<file path="src/rtl/intersection_light_ctrl_pkg.sv">
// intersection_light_ctrl_pkg: shared state encoding and phase arithmetic for the intersection controller
package intersection_light_ctrl_pkg;
   localparam int ST_W = 2;
   typedef enum logic [ST_W-1:0] {
      ALL_RED = 2'd0,
      GREEN   = 2'd1,
      YELLOW  = 2'd2,
      FLASH   = 2'd3
   } state_t;
   // Modulo increment written as a compare so non-power-of-2 phase counts wrap correctly
   function automatic int unsigned wrap_inc(input int unsigned v, input int unsigned n);
      return (v + 1 >= n) ? 0 : v + 1;
   endfunction
endpackage

</file>
<file path="src/rtl/intersection_light_ctrl_sec_tick_gen.sv">
// sec_tick_gen: one-cycle pulse every CL_PERIOD_TIME enabled clocks; en low holds the count
module sec_tick_gen #(
   parameter int CL_PERIOD_TIME = 100
) (
   input  logic clk,
   input  logic rstb,
   input  logic en,
   output logic sec_tick
);
   localparam int PW = (CL_PERIOD_TIME > 1) ? $clog2(CL_PERIOD_TIME) : 1;
   logic [PW-1:0] r_pre;
   logic          w_tc;
   assign w_tc     = (r_pre == PW'(CL_PERIOD_TIME - 1));
   assign sec_tick = en && w_tc;
   always_ff @(posedge clk or negedge rstb) begin
      if (!rstb) r_pre <= '0;
      else if (en) r_pre <= w_tc ? '0 : r_pre + PW'(1);
   end
endmodule

</file>
<file path="src/rtl/intersection_light_ctrl.sv">
// intersection_light_ctrl: round-robin multi-phase signal controller with pedestrian walk extension
// and night flash; lamps are registered from the next-state values so they align with cnt_out.
module intersection_light_ctrl
   import intersection_light_ctrl_pkg::*;
#(
   parameter int CL_PERIOD_TIME = 100,
   parameter int NUM_PHASES     = 2,
   parameter int GREEN_TIME     = 15,
   parameter int YELLOW_TIME    = 3,
   parameter int ALLRED_TIME    = 1,
   parameter int WALK_EXT       = 5,
   parameter int PH_W           = (NUM_PHASES > 1) ? $clog2(NUM_PHASES) : 1,
   parameter int CNT_W          = $clog2(GREEN_TIME + WALK_EXT + 1)
) (
   input  logic                  clk,
   input  logic                  rstb,
   input  logic                  en,
   input  logic                  flash_mode,
   input  logic [NUM_PHASES-1:0] ped_req,
   output logic [NUM_PHASES-1:0] red,
   output logic [NUM_PHASES-1:0] yellow,
   output logic [NUM_PHASES-1:0] green,
   output logic [NUM_PHASES-1:0] walk,
   output logic [PH_W-1:0]       phase_idx,
   output logic [CNT_W-1:0]      cnt_out
);
   state_t                r_state, w_state;
   logic [CNT_W-1:0]      r_cnt, w_cnt;
   logic [PH_W-1:0]       r_phase, w_phase;
   logic [NUM_PHASES-1:0] r_pend, w_pend;
   logic                  r_grant, w_grant, r_tog, w_tog;
   logic [NUM_PHASES-1:0] r_red, r_yellow, r_green, r_walk;
   logic [NUM_PHASES-1:0] w_red, w_yellow, w_green, w_walk, w_oh;
   logic                  w_tick, w_last, w_req_now;

   sec_tick_gen #(.CL_PERIOD_TIME(CL_PERIOD_TIME)) u_tick (
      .clk      (clk),
      .rstb     (rstb),
      .en       (en),
      .sec_tick (w_tick)
   );

   assign w_last    = (r_cnt == CNT_W'(1));
   assign w_req_now = r_pend[r_phase] | ped_req[r_phase];

   always_comb begin
      w_state = r_state;
      w_cnt   = r_cnt;
      w_phase = r_phase;
      w_grant = r_grant;
      w_tog   = r_tog;
      w_pend  = en ? (r_pend | ped_req) : r_pend;
      if (w_tick) begin
         case (r_state)
            ALL_RED: begin
               if (!w_last) w_cnt = r_cnt - CNT_W'(1);
               else if (flash_mode) begin
                  w_state = FLASH;
                  w_cnt   = '0;
                  w_tog   = 1'b1;
               end else begin
                  w_state         = GREEN;
                  w_grant         = w_req_now;
                  w_cnt           = CNT_W'(GREEN_TIME) + (w_req_now ? CNT_W'(WALK_EXT) : '0);
                  w_pend[r_phase] = 1'b0;
               end
            end
            GREEN: begin
               if (!w_last) w_cnt = r_cnt - CNT_W'(1);
               else begin
                  w_state = YELLOW;
                  w_cnt   = CNT_W'(YELLOW_TIME);
                  w_grant = 1'b0;
               end
            end
            YELLOW: begin
               if (!w_last) w_cnt = r_cnt - CNT_W'(1);
               else begin
                  w_state = ALL_RED;
                  w_cnt   = CNT_W'(ALLRED_TIME);
                  w_phase = PH_W'(wrap_inc(32'(r_phase), NUM_PHASES));
               end
            end
            default: begin
               w_tog = ~r_tog;
               if (!flash_mode) begin
                  w_state = ALL_RED;
                  w_cnt   = CNT_W'(ALLRED_TIME);
                  w_tog   = 1'b0;
               end
            end
         endcase
      end
   end

   always_comb begin
      w_oh     = NUM_PHASES'(1) << w_phase;
      w_green  = (w_state == GREEN) ? w_oh : '0;
      w_walk   = (w_state == GREEN && w_grant) ? w_oh : '0;
      w_yellow = (w_state == YELLOW) ? w_oh : (w_state == FLASH) ? {NUM_PHASES{w_tog}} : '0;
      w_red    = (w_state == FLASH) ? '0 : (w_state == ALL_RED) ? '1 : ~w_oh;
   end

   always_ff @(posedge clk or negedge rstb) begin
      if (!rstb) begin
         r_state  <= ALL_RED;
         r_cnt    <= CNT_W'(ALLRED_TIME);
         r_phase  <= '0;
         r_pend   <= '0;
         r_grant  <= 1'b0;
         r_tog    <= 1'b0;
         r_red    <= '1;
         r_yellow <= '0;
         r_green  <= '0;
         r_walk   <= '0;
      end else begin
         r_state  <= w_state;
         r_cnt    <= w_cnt;
         r_phase  <= w_phase;
         r_pend   <= w_pend;
         r_grant  <= w_grant;
         r_tog    <= w_tog;
         r_red    <= w_red;
         r_yellow <= w_yellow;
         r_green  <= w_green;
         r_walk   <= w_walk;
      end
   end

   assign red       = r_red;
   assign yellow    = r_yellow;
   assign green     = r_green;
   assign walk      = r_walk;
   assign phase_idx = r_phase;
   assign cnt_out   = r_cnt;
endmodule

</file>
<file path="config.mk">
export PLATFORM = ihp-sg13g2
export DESIGN_NAME = intersection_light_ctrl
export DESIGN_NICKNAME = d
export VERILOG_FILES = /design/src/rtl/intersection_light_ctrl_pkg.sv /design/src/rtl/intersection_light_ctrl_sec_tick_gen.sv /design/src/rtl/intersection_light_ctrl.sv
export SDC_FILE = /design/constraint.sdc
export NUM_CORES = 1
export LEC_CHECK = 0
export BUFFER_PORTS_ARGS = -buffer_cell sg13g2_buf_2
export CORE_MARGIN = 20
export CORE_UTILIZATION = 56
export CTS_CLUSTER_DIAMETER = 80
export DETAILED_ROUTE_END_ITERATION = 16
export GPL_ROUTABILITY_DRIVEN = 0
export HOLD_SLACK_MARGIN = 0.03
export MAX_ROUTING_LAYER = Metal4
export PLACE_DENSITY_LB_ADDON = 0.15
export SKIP_CTS_REPAIR_TIMING = 1
export SLEW_MARGIN = 10
export SYNTH_ARGS = -nofsm -noshare
export SYNTH_HDL_FRONTEND = slang
export SYNTH_SLANG_ARGS = --single-unit
</file>
<file path="constraint.sdc">
create_clock -name clk -period 1.4 [get_ports clk]
set_input_delay 0.14 -clock clk [delete_from_list [all_inputs] [get_ports clk]]
set_output_delay 0.14 -clock clk [all_outputs]
set_load 0.01 [all_outputs]
</file>
==> flow_results.xml, run 1 <==
<?xml version="1.0" encoding="UTF-8"?>
<metrics>
  <group name="sta">
    <metric name="final_min_period_over_clock_period" unit="%">92.91</metric>
    <metric name="min_period" unit="ns">1.301</metric>
    <metric name="final.setup.tns" unit="ns">0</metric>
    <metric name="setup-violations-final" unit="">0</metric>
    <metric name="worst_hold_slack" unit="ns">0.1260</metric>
    <metric name="slew_headroom" unit="%">86.16</metric>
    <metric name="pins_over_their_fanout_limit" unit="">0</metric>
    <metric name="rsz0062_at_grt" unit="">no</metric>
    <metric name="timing.final.hold_violations" unit="">0</metric>
    <metric name="max_freq" unit="MHz">768.8</metric>
    <metric name="slew_viol_final" unit="">0</metric>
    <metric name="worst-slew-pin-transition" unit="ns">0.3470</metric>
    <metric name="fin_skew" unit="ns">0.002893</metric>
  </group>
  <group name="drt">
    <metric name="metal3_wirelength" unit="um">1856</metric>
    <metric name="routed_wire_length_per_instance" unit="um">22.64</metric>
    <metric name="dr.first_iter.drc_count" unit="">68</metric>
    <metric name="num_vias" unit="">1182</metric>
    <metric name="metal4WireLength" unit="um">123</metric>
    <metric name="detailedRoute.firstPassIterationCount" unit="">4</metric>
    <metric name="route.antenna.remaining_nets" unit="">0</metric>
    <metric name="drt_wl_total" unit="um">4188</metric>
    <metric name="post_drt_via_cell_ratio" unit="">6.389</metric>
    <metric name="detail_route.wirelength.metal2" unit="um">2208</metric>
    <metric name="detail_route.drc_violations" unit="">0</metric>
  </group>
  <group name="clocking">
    <metric name="tritoncts" unit="">done</metric>
    <metric name="root_buffer_selected_by_cts" unit="">sg13g2_buf_2</metric>
    <metric name="clk-insertion-delay-late" unit="ns">0.20</metric>
    <metric name="cts-htree-levels" unit="">2</metric>
    <metric name="clkTransAtPathRegs" unit="ns">0.07</metric>
    <metric name="cts.sinks" unit="">27</metric>
    <metric name="max-clock-path-buffers" unit="">2</metric>
    <metric name="tritoncts.num_buffers" unit="">5</metric>
  </group>
  <group name="layout">
    <metric name="mostFrequentLayoutCells" unit="">sg13g2_dfrbpq_1 (25), sg13g2_buf_2 (24), sg13g2_o21ai_1 (20)</metric>
    <metric name="layout.filler_cells" unit="">196</metric>
    <metric name="final_cell_area" unit="sq um">2727</metric>
    <metric name="fraction_of_layout_cells_with_a_size_suffix_above_1" unit="%">16.76</metric>
    <metric name="area.growth.synth_to_final" unit="%">11.00</metric>
    <metric name="antenna-diode-count" unit="">0</metric>
    <metric name="layout_commonest_cell" unit="">sg13g2_dfrbpq_1</metric>
    <metric name="final-instance-count-excl-fill" unit="">185</metric>
    <metric name="net_count_final" unit="">192</metric>
  </group>
  <group name="die">
    <metric name="std_cell_rows" unit="">16</metric>
    <metric name="n_tap_cell" unit="">0</metric>
    <metric name="fp.coreArea" unit="sq um">3977</metric>
    <metric name="die_h" unit="um">106.2</metric>
    <metric name="die_area" unit="sq um">11290</metric>
    <metric name="ioPinCount" unit="">20</metric>
    <metric name="initial_utilization" unit="%">61.77</metric>
    <metric name="fp.dieW" unit="um">106.2</metric>
  </group>
  <group name="pwr">
    <metric name="power_density" unit="nW/um^2">562.1</metric>
    <metric name="design_power_total" unit="mW">1.533</metric>
    <metric name="power.ir.vdd_worst" unit="mV">4.111</metric>
    <metric name="power.static_leakage" unit="nW">90.50</metric>
  </group>
  <group name="critical_path">
    <metric name="setup.worst_path.start" unit="">u_tick.r_pre[0]$_DFFE_PN0P_</metric>
    <metric name="r2r-start" unit="">u_tick.r_pre[0]$_DFFE_PN0P_</metric>
    <metric name="crit_path_cell_trace" unit="">nand3_1 -&gt; or3_2 -&gt; o21ai_1 -&gt; and4_2 -&gt; nand2_1 -&gt; a21oi_1</metric>
    <metric name="timing.critical_path.from_type" unit="">flop</metric>
    <metric name="timing.rr.end" unit="">red[1]$_DFF_PN1_</metric>
    <metric name="arrival" unit="ns">1.38</metric>
    <metric name="cp_max_fo" unit="">6</metric>
    <metric name="slowest_stage_delay_on_critical_path" unit="ns">0.27</metric>
    <metric name="crit_slowest_cell" unit="">sg13g2_or3_2</metric>
    <metric name="timing.reg2reg.setup_slack" unit="ns">0.1</metric>
    <metric name="r2r.worst_path.cells" unit="">6</metric>
    <metric name="worstSetupEndpointType" unit="">flop</metric>
    <metric name="ws_path_type" unit="">flop to flop</metric>
    <metric name="worst_ep_required_time" unit="ns">1.48</metric>
  </group>
  <group name="placed_design">
    <metric name="dpl.cell_count" unit="">176</metric>
    <metric name="io_buffer_count" unit="">19</metric>
    <metric name="hpwlAfterDp" unit="um">3232</metric>
    <metric name="detailed_place.area" unit="sq um">2647</metric>
  </group>
  <group name="global_routing">
    <metric name="grt_max_degree" unit="">9</metric>
    <metric name="vias_in_the_first_global_route" unit="">1155</metric>
    <metric name="grt_util_all_layers" unit="%">7.563</metric>
    <metric name="antenna_found_initial" unit="">0</metric>
    <metric name="globalRouteOverflowTotal" unit="">0</metric>
    <metric name="grt_pass1_wl" unit="um">6710</metric>
  </group>
  <group name="job">
    <metric name="maxCapViolCount" unit="">0</metric>
  </group>
  <group name="hold_path">
    <metric name="whs_endpoint" unit="">u_tick.r_pre[0]$_DFFE_PN0P_</metric>
    <metric name="hold_depth" unit="">2</metric>
    <metric name="hold_path.startpoint" unit="">en</metric>
    <metric name="hp-class" unit="">input pin to flop</metric>
  </group>
  <group name="synth">
    <metric name="ys_seq_elements" unit="">27</metric>
    <metric name="syn-instance-count" unit="">153</metric>
    <metric name="yosysSeqAreaShare" unit="%">53.84</metric>
    <metric name="synth_nets" unit="">159</metric>
    <metric name="ys_warn_count" unit="">1</metric>
    <metric name="synth.cell_area" unit="sq um">2457</metric>
    <metric name="ys.flop_type" unit="">sg13g2_dfrbpq_1</metric>
    <metric name="synth.distinct_cells" unit="">24</metric>
    <metric name="syn-mean-instance-area" unit="sq um">16.06</metric>
  </group>
  <group name="run_status">
    <metric name="run_status" unit="">finished, final reports clean</metric>
  </group>
</metrics>
critical path, delay by kind of cell (launching register included):
family | cells | cell delay (ns)
AO/OA/AOI/OAI | 2 | 0.20
AND/OR/NAND/NOR | 4 | 0.75
flip-flops | 1 | 0.24
per-layer routing:
layer   GRT usage, %  vias to the layer above  share of wire, %
Metal2         13.88                      526                53
Metal1             -                      613                 -
Metal3         8.492                       43                44
Metal4             0                        0               2.9
Metal5             -                        -                 0
flip-flops by register name, indices dropped and copies added (netlist names):
name / cells
cnt_out: 5
green: 2
phase_idx: 1
r_grant: 1
r_pend: 2
r_state: 2
r_tog: 1
red: 2
u_tick.r_pre: 7
walk: 2
yellow: 2
how the worst max path moves through the flow:
stage                                to  slack (ns)  depth (start not counted)
global route          walk[0]$_DFF_PN0_       0.001                          6
detailed placement  yellow[1]$_DFF_PN0_        0.08                          6
finish                 red[1]$_DFF_PN1_         0.1                          6
floorplan              red[0]$_DFF_PN1_        0.19                          8
CTS                    red[1]$_DFF_PN1_        0.06                          6
global placement       red[0]$_DFF_PN1_        0.13                          6
stage by stage:
step,worst slack [ns],utilization [%]
floorplan,0.1907,-
global placement,0.1296,66.56
detailed placement,0.08244,66.56
CTS,0.06141,67.84
global route,0.001220,68.57
finish,0.09927,68.57
cells by family after synthesis:
family	count (synthesis)	synth area share, %
and+or+nand+nor	68	24.67
AOI/OAI and AO/OA	39	14.77
DFF	27	53.84
buffers and inverters	14	3.767
xor gates and xnor gates	5	2.954
synthesized netlist by cell type, types with 3 or more instances:
master | count | area share [%]
sg13g2_o21ai_1 | 20 | 7.4
sg13g2_nand4_1 | 3 | 1.3
sg13g2_inv_1 | 11 | 2.4
sg13g2_nand2_1 | 14 | 4.1
sg13g2_dfrbpq_1 | 27 | 54
sg13g2_nor3_1 | 6 | 2.2
sg13g2_nor2_1 | 16 | 4.7
sg13g2_a21oi_1 | 16 | 5.9
sg13g2_nand3_1 | 11 | 4.1
sg13g2_and3_1 | 3 | 1.6
sg13g2_and2_1 | 5 | 1.8
sg13g2_xnor2_1 | 3 | 1.8
power breakdown:
part / switching (mW) / internal (mW)
registers: 0.0595 / 1.11
clock network: 0.145 / 0.0740
logic: 0.0747 / 0.0674
total: 0.279 / 1.25
cell type report:
| type | instances | area (sq um) | share of cell area (%) |
|---|---|---|---|
| clock buffers | 5 | 45.36 | 1.663 |
| inverters | 11 | 59.88 | 2.196 |
| multi-input cells | 112 | 1045 | 38.32 |
| clock inverters | 1 | 5.443 | 0.1996 |
| flip-flops and latches | 27 | 1326 | 48.64 |
| repair buffers | 29 | 244.9 | 8.982 |
No activity file was read; power rests on OpenSTA's default activity.
==> inputs of run 2 (changes only) <==
- CORE_MARGIN: 20 -> 22
==> run 2 against run 1 <==
Effect of this change: combinational power is 4% higher; via count about the same; wire length rose by 1.4%; largest cell class unchanged.
==> flow_results.xml, run 2 (same netlist as run 1, synthesis figures left out) <==
<?xml version="1.0" encoding="UTF-8"?>
<metrics>
  <group name="placed_design">
    <metric name="io_buffer_count" unit="">19</metric>
    <metric name="hpwlAfterDp" unit="um">3169</metric>
  </group>
  <group name="layout">
    <metric name="net_count_final" unit="">194</metric>
    <metric name="layout.filler_cells" unit="">225</metric>
    <metric name="ff_latch_area" unit="sq um">1326</metric>
    <metric name="fraction_of_layout_cells_with_a_size_suffix_above_1" unit="%">17.65</metric>
    <metric name="postLayoutCoreUtil" unit="%">65.22</metric>
    <metric name="multi_input_area" unit="sq um">1049</metric>
    <metric name="layout_commonest_cell" unit="">sg13g2_buf_2</metric>
    <metric name="mostFrequentLayoutCells" unit="">sg13g2_buf_2 (26), sg13g2_dfrbpq_1 (25), sg13g2_o21ai_1 (20)</metric>
    <metric name="max_ffs_per_register" unit="">7</metric>
    <metric name="area.growth.synth_to_final" unit="%">12.19</metric>
    <metric name="antenna-diode-count" unit="">0</metric>
    <metric name="regMostFlops" unit="">u_tick.r_pre</metric>
  </group>
  <group name="critical_path">
    <metric name="worstSetupEndpointType" unit="">flop</metric>
    <metric name="arrival" unit="ns">1.39</metric>
    <metric name="worst_ep_required_time" unit="ns">1.48</metric>
    <metric name="path_depth" unit="">6</metric>
    <metric name="critical_path.n_buffers_inverters" unit="">0</metric>
    <metric name="setup.worst_path.start" unit="">u_tick.r_pre[4]$_DFFE_PN0P_</metric>
    <metric name="timing.critical_path.from_type" unit="">flop</metric>
    <metric name="cp_max_fo" unit="">6</metric>
    <metric name="ws_path_type" unit="">flop to flop</metric>
    <metric name="r2r-start" unit="">u_tick.r_pre[4]$_DFFE_PN0P_</metric>
    <metric name="slowest_stage_delay_on_critical_path" unit="ns">0.23</metric>
    <metric name="critical_path.top_delay_family" unit="">simple AND/OR/NAND/NOR gates</metric>
    <metric name="r2r.worst_path.cells" unit="">6</metric>
    <metric name="timing.reg2reg.setup_slack" unit="ns">0.09</metric>
    <metric name="crit_slowest_cell" unit="">sg13g2_dfrbpq_2</metric>
    <metric name="timing.rr.end" unit="">red[1]$_DFF_PN1_</metric>
    <metric name="crit_path_cell_trace" unit="">or3_2 -&gt; or3_1 -&gt; o21ai_1 -&gt; and4_1 -&gt; nand2_1 -&gt; a21oi_1</metric>
  </group>
  <group name="drt">
    <metric name="route.antenna.remaining_nets" unit="">0</metric>
    <metric name="post_drt_via_cell_ratio" unit="">6.316</metric>
    <metric name="routed_wire_length_per_instance" unit="um">22.71</metric>
    <metric name="detailedRoute.firstPassIterationCount" unit="">4</metric>
    <metric name="num_vias" unit="">1181</metric>
    <metric name="dr.first_iter.drc_count" unit="">60</metric>
    <metric name="drt_wl_total" unit="um">4246</metric>
    <metric name="detail_route.drc_violations" unit="">0</metric>
  </group>
  <group name="clocking">
    <metric name="cts-htree-levels" unit="">2</metric>
    <metric name="clkTransAtPathRegs" unit="ns">0.08</metric>
    <metric name="tritoncts" unit="">done</metric>
    <metric name="max-clock-path-buffers" unit="">2</metric>
    <metric name="root_buffer_selected_by_cts" unit="">sg13g2_buf_2</metric>
    <metric name="clk-insertion-delay-late" unit="ns">0.21</metric>
    <metric name="tritoncts.num_buffers" unit="">5</metric>
    <metric name="cts.sinks" unit="">27</metric>
  </group>
  <group name="sta">
    <metric name="timing.final.hold_violations" unit="">0</metric>
    <metric name="worst_hold_slack" unit="ns">0.1041</metric>
    <metric name="min_period" unit="ns">1.310</metric>
    <metric name="final.setup.tns" unit="ns">0</metric>
    <metric name="max_freq" unit="MHz">763.6</metric>
    <metric name="rsz0062_at_grt" unit="">no</metric>
    <metric name="slew_viol_final" unit="">0</metric>
    <metric name="pins_over_their_fanout_limit" unit="">0</metric>
    <metric name="final_min_period_over_clock_period" unit="%">93.54</metric>
    <metric name="worst-slew-pin-transition" unit="ns">0.3250</metric>
    <metric name="fin_skew" unit="ns">0.01207</metric>
    <metric name="slew_headroom" unit="%">87.04</metric>
    <metric name="setup-violations-final" unit="">0</metric>
  </group>
  <group name="hold_path">
    <metric name="hold_path.startpoint" unit="">en</metric>
    <metric name="whs_endpoint" unit="">u_tick.r_pre[0]$_DFFE_PN0P_</metric>
    <metric name="hold_depth" unit="">2</metric>
    <metric name="hp-class" unit="">input pin to flop</metric>
  </group>
  <group name="job">
    <metric name="maxCapViolCount" unit="">0</metric>
  </group>
  <group name="die">
    <metric name="die_h" unit="um">110.2</metric>
    <metric name="fp.dieW" unit="um">110.2</metric>
    <metric name="n_tap_cell" unit="">0</metric>
    <metric name="std_cell_rows" unit="">17</metric>
    <metric name="ioPinCount" unit="">20</metric>
    <metric name="initial_utilization" unit="%">58.14</metric>
    <metric name="die_area" unit="sq um">12150</metric>
    <metric name="fp.coreArea" unit="sq um">4226</metric>
  </group>
  <group name="global_routing">
    <metric name="globalRouteOverflowTotal" unit="">0</metric>
    <metric name="grt_pass1_wl" unit="um">6926</metric>
    <metric name="antenna_found_initial" unit="">0</metric>
    <metric name="grt_util_all_layers" unit="%">7.060</metric>
    <metric name="vias_in_the_first_global_route" unit="">1208</metric>
    <metric name="grt_max_degree" unit="">9</metric>
  </group>
  <group name="pwr">
    <metric name="power.ir.vdd_worst" unit="mV">3.669</metric>
    <metric name="power_density" unit="nW/um^2">563.1</metric>
    <metric name="power.static_leakage" unit="nW">103.7</metric>
  </group>
  <group name="run_status">
    <metric name="run_status" unit="">finished, final reports clean</metric>
  </group>
</metrics>
-- run 2: cell type report --
cell class                      instances  area share (%)
Sequential cell                        27           48.12
Clock inverter                          1          0.1975
Inverter                               11           2.172
Clock buffer                            5           1.646
Multi-Input combinational cell        112           38.05
Timing Repair Buffer                   31           9.809
-- run 2: through the flow --
step | cells | power, mW | instance area [sq um] | setup WS (ns)
2_1_floorplan | 153 | 1.271 | 2457 | 0.1907
3_3_place_gp | 179 | 1.318 | 2671 | 0.1509
3_5_place_dp | 179 | 1.334 | 2671 | 0.09475
4_1_cts | 185 | 1.550 | 2722 | 0.04116
5_1_grt | 187 | 1.608 | 2756 | 0.01136
6_report | 187 | 1.552 | 2756 | 0.09047
-- run 2: metal layers --
| metal | global-route usage (%) | vias to the layer above | wire length (um) |
|---|---|---|---|
| Metal1 | - | 616 | - |
| Metal2 | 11.91 | 524 | 2073 |
| Metal3 | 8.496 | 41 | 1992 |
| Metal4 | 0.2779 | 0 | 180 |
| Metal5 | - | - | 0 |
-- run 2: worst max path at each step --
stage,endpoint,slack [ns]
floorplan,red[0]$_DFF_PN1_,0.19
global placement,yellow[0]$_DFF_PN0_,0.15
detailed placement,yellow[0]$_DFF_PN0_,0.09
CTS,yellow[0]$_DFF_PN0_,0.04
global route,red[1]$_DFF_PN1_,0.01
finish,red[1]$_DFF_PN1_,0.09
-- run 2: power by group --
part	switching, mW	internal [mW]	total [mW]
Clock	0.157	0.0744	0.231
Sequential	0.0627	1.11	1.17
Combinational	0.0770	0.0701	0.147
==> inputs of run 3 (changes only) <==
- CORE_MARGIN: 22 -> 25
- REMOVE_ABC_BUFFERS: not set -> 1
==> run 3 against run 2 <==
Effect of this change: count of clock-buffer cells in the layout stayed put; worst setup slack worse by 0.020 ns; register-to-register slack worse by 0.02 ns; worst hold slack lost 0.0027 ns; die area rose by 11%; combinational power decreased by 3%; total power is 1.2% lower; via count down 0.51%; fmax fell by 1.5%; sequential cell count is the same; largest cell class unchanged; largest power group unchanged.
==> flow_results.xml, run 3 (same netlist as run 1, synthesis figures left out) <==
<?xml version="1.0" encoding="UTF-8"?>
<metrics>
  <group name="pwr">
    <metric name="power.static_leakage" unit="nW">107.4</metric>
    <metric name="design_power_total" unit="mW">1.534</metric>
    <metric name="power_density" unit="nW/um^2">558.4</metric>
    <metric name="power.ir.vdd_worst" unit="mV">3.778</metric>
  </group>
  <group name="sta">
    <metric name="timing.final.hold_violations" unit="">0</metric>
    <metric name="min_period" unit="ns">1.330</metric>
    <metric name="slew_headroom" unit="%">87.27</metric>
    <metric name="fin_skew" unit="ns">0.009598</metric>
    <metric name="pins_over_their_fanout_limit" unit="">0</metric>
    <metric name="max_freq" unit="MHz">752.1</metric>
    <metric name="setup-violations-final" unit="">0</metric>
    <metric name="worst-slew-pin-transition" unit="ns">0.3193</metric>
    <metric name="slew_viol_final" unit="">0</metric>
    <metric name="final_min_period_over_clock_period" unit="%">94.97</metric>
    <metric name="worst_hold_slack" unit="ns">0.1014</metric>
    <metric name="setup_ws" unit="ns">0.07047</metric>
  </group>
  <group name="critical_path">
    <metric name="ws_path_type" unit="">flop to flop</metric>
    <metric name="timing.reg2reg.setup_slack" unit="ns">0.07</metric>
    <metric name="cp_max_fo" unit="">6</metric>
    <metric name="r2r.worst_path.cells" unit="">7</metric>
    <metric name="r2r-start" unit="">u_tick.r_pre[4]$_DFFE_PN0P_</metric>
    <metric name="crit_slowest_cell" unit="">sg13g2_dfrbpq_1</metric>
    <metric name="critical_path.top_delay_family" unit="">simple AND/OR/NAND/NOR gates</metric>
    <metric name="worstSetupEndpointType" unit="">flop</metric>
    <metric name="critical_path.n_buffers_inverters" unit="">1</metric>
    <metric name="slowest_stage_delay_on_critical_path" unit="ns">0.24</metric>
    <metric name="crit_path_cell_trace" unit="">or3_2 -&gt; or3_1 -&gt; o21ai_1 -&gt; nand3_1 -&gt; buf_2 -&gt; nand2b_1 -&gt; and3_1</metric>
    <metric name="worst_ep_required_time" unit="ns">1.50</metric>
    <metric name="timing.rr.end" unit="">yellow[0]$_DFF_PN0_</metric>
    <metric name="arrival" unit="ns">1.43</metric>
    <metric name="timing.critical_path.from_type" unit="">flop</metric>
  </group>
  <group name="hold_path">
    <metric name="hold_path.startpoint" unit="">en</metric>
    <metric name="hold_depth" unit="">2</metric>
    <metric name="whs_endpoint" unit="">u_tick.r_pre[0]$_DFFE_PN0P_</metric>
    <metric name="hp-class" unit="">input pin to flop</metric>
  </group>
  <group name="clocking">
    <metric name="clk-insertion-delay-late" unit="ns">0.21</metric>
    <metric name="max-clock-path-buffers" unit="">2</metric>
    <metric name="tritoncts" unit="">done</metric>
    <metric name="root_buffer_selected_by_cts" unit="">sg13g2_buf_2</metric>
    <metric name="cts.sinks" unit="">27</metric>
    <metric name="cts-htree-levels" unit="">2</metric>
    <metric name="tritoncts.num_buffers" unit="">5</metric>
    <metric name="clkTransAtPathRegs" unit="ns">0.08</metric>
  </group>
  <group name="die">
    <metric name="fp.dieW" unit="um">116.2</metric>
    <metric name="fp.coreArea" unit="sq um">4226</metric>
    <metric name="std_cell_rows" unit="">17</metric>
    <metric name="die_h" unit="um">116.2</metric>
    <metric name="n_tap_cell" unit="">0</metric>
    <metric name="die_area" unit="sq um">13510</metric>
    <metric name="ioPinCount" unit="">20</metric>
    <metric name="initial_utilization" unit="%">58.14</metric>
  </group>
  <group name="drt">
    <metric name="detail_route.drc_violations" unit="">0</metric>
    <metric name="dr.first_iter.drc_count" unit="">81</metric>
    <metric name="detail_route.wirelength.metal2" unit="um">2368</metric>
    <metric name="num_vias" unit="">1175</metric>
    <metric name="routed_wire_length_per_instance" unit="um">22.65</metric>
    <metric name="post_drt_via_cell_ratio" unit="">6.283</metric>
    <metric name="metal3_wirelength" unit="um">1645</metric>
    <metric name="drt_wl_total" unit="um">4236</metric>
    <metric name="metal4WireLength" unit="um">223</metric>
    <metric name="detailedRoute.firstPassIterationCount" unit="">4</metric>
    <metric name="route.antenna.remaining_nets" unit="">0</metric>
  </group>
  <group name="global_routing">
    <metric name="grt_pass1_wl" unit="um">6652</metric>
    <metric name="vias_in_the_first_global_route" unit="">1079</metric>
    <metric name="globalRouteOverflowTotal" unit="">0</metric>
    <metric name="antenna_found_initial" unit="">0</metric>
    <metric name="grt_max_degree" unit="">9</metric>
    <metric name="grt_util_all_layers" unit="%">6.042</metric>
  </group>
  <group name="layout">
    <metric name="antenna-diode-count" unit="">0</metric>
    <metric name="layout_commonest_cell" unit="">sg13g2_dfrbpq_1</metric>
    <metric name="postLayoutCoreUtil" unit="%">65.01</metric>
    <metric name="net_count_final" unit="">194</metric>
    <metric name="max_ffs_per_register" unit="">7</metric>
    <metric name="final-instance-count-excl-fill" unit="">187</metric>
    <metric name="area.growth.synth_to_final" unit="%">11.82</metric>
    <metric name="mostFrequentLayoutCells" unit="">sg13g2_dfrbpq_1 (26), sg13g2_buf_2 (25), sg13g2_o21ai_1 (20)</metric>
    <metric name="fraction_of_layout_cells_with_a_size_suffix_above_1" unit="%">16.58</metric>
    <metric name="regMostFlops" unit="">u_tick.r_pre</metric>
    <metric name="layout.filler_cells" unit="">209</metric>
  </group>
  <group name="placed_design">
    <metric name="hpwlAfterDp" unit="um">3321</metric>
    <metric name="place_ws" unit="ns">0.08795</metric>
    <metric name="dpl.cell_count" unit="">178</metric>
    <metric name="io_buffer_count" unit="">19</metric>
  </group>
  <group name="job">
    <metric name="maxCapViolCount" unit="">0</metric>
  </group>
  <group name="run_status">
    <metric name="run_status" unit="">finished, final reports clean</metric>
  </group>
</metrics>
[run 3: layout make-up]
| class | instances | area, sq um | share of cell area (%) |
|---|---|---|---|
| Inverter | 11 | 59.88 | 2.180 |
| Clock buffer | 5 | 45.36 | 1.651 |
| Sequential cell | 27 | 1325 | 48.22 |
| Multi-Input combinational cell | 112 | 1051 | 38.24 |
| Clock inverter | 1 | 5.443 | 0.1982 |
| Timing Repair Buffer | 31 | 261.3 | 9.511 |
[run 3: metrics by stage]
step,area [sq um],setup TNS [ns]
final,2747,0
after global routing,2747,-0.01664
after CTS,2713,0
after detailed placement,2662,0
after global placement,2662,0
after floorplan,2424,0
[run 3: worst max-delay path by stage]
stage	from	end	slack (ns)	cells after the start
2_1_floorplan	u_tick.r_pre[3]$_DFFE_PN0P_	yellow[0]$_DFF_PN0_	0.22	6
3_3_place_gp	u_tick.r_pre[3]$_DFFE_PN0P_	yellow[0]$_DFF_PN0_	0.14	6
3_5_place_dp	u_tick.r_pre[3]$_DFFE_PN0P_	yellow[0]$_DFF_PN0_	0.09	6
4_1_cts	u_tick.r_pre[3]$_DFFE_PN0P_	yellow[0]$_DFF_PN0_	0.05	6
5_1_grt	u_tick.r_pre[0]$_DFFE_PN0P_	yellow[0]$_DFF_PN0_	-0.02	6
6_report	u_tick.r_pre[4]$_DFFE_PN0P_	yellow[0]$_DFF_PN0_	0.07	7
[run 3: power breakdown]
group	switching, mW	internal [mW]
combinational	0.0740	0.0676
sequential	0.0590	1.11
clock	0.150	0.0741
[run 3: metal layers]
layer	up-vias	share of wire [%]	global-route usage, %
Metal2	511	56	11.69
Metal4	0	5.3	0.3058
Metal5	-	0	-
Metal1	619	-	-
Metal3	45	39	6.110
[run 3: worst reg2reg max path: cells and delay by family, from the launching register on]
| family | cells | stage delay, ns |
|---|---|---|
| AO/OA/AOI/OAI | 1 | 0.11 |
| AND/OR/NAND/NOR | 5 | 0.74 |
| flip-flops | 1 | 0.24 |
| buffers and inverters | 1 | 0.13 |
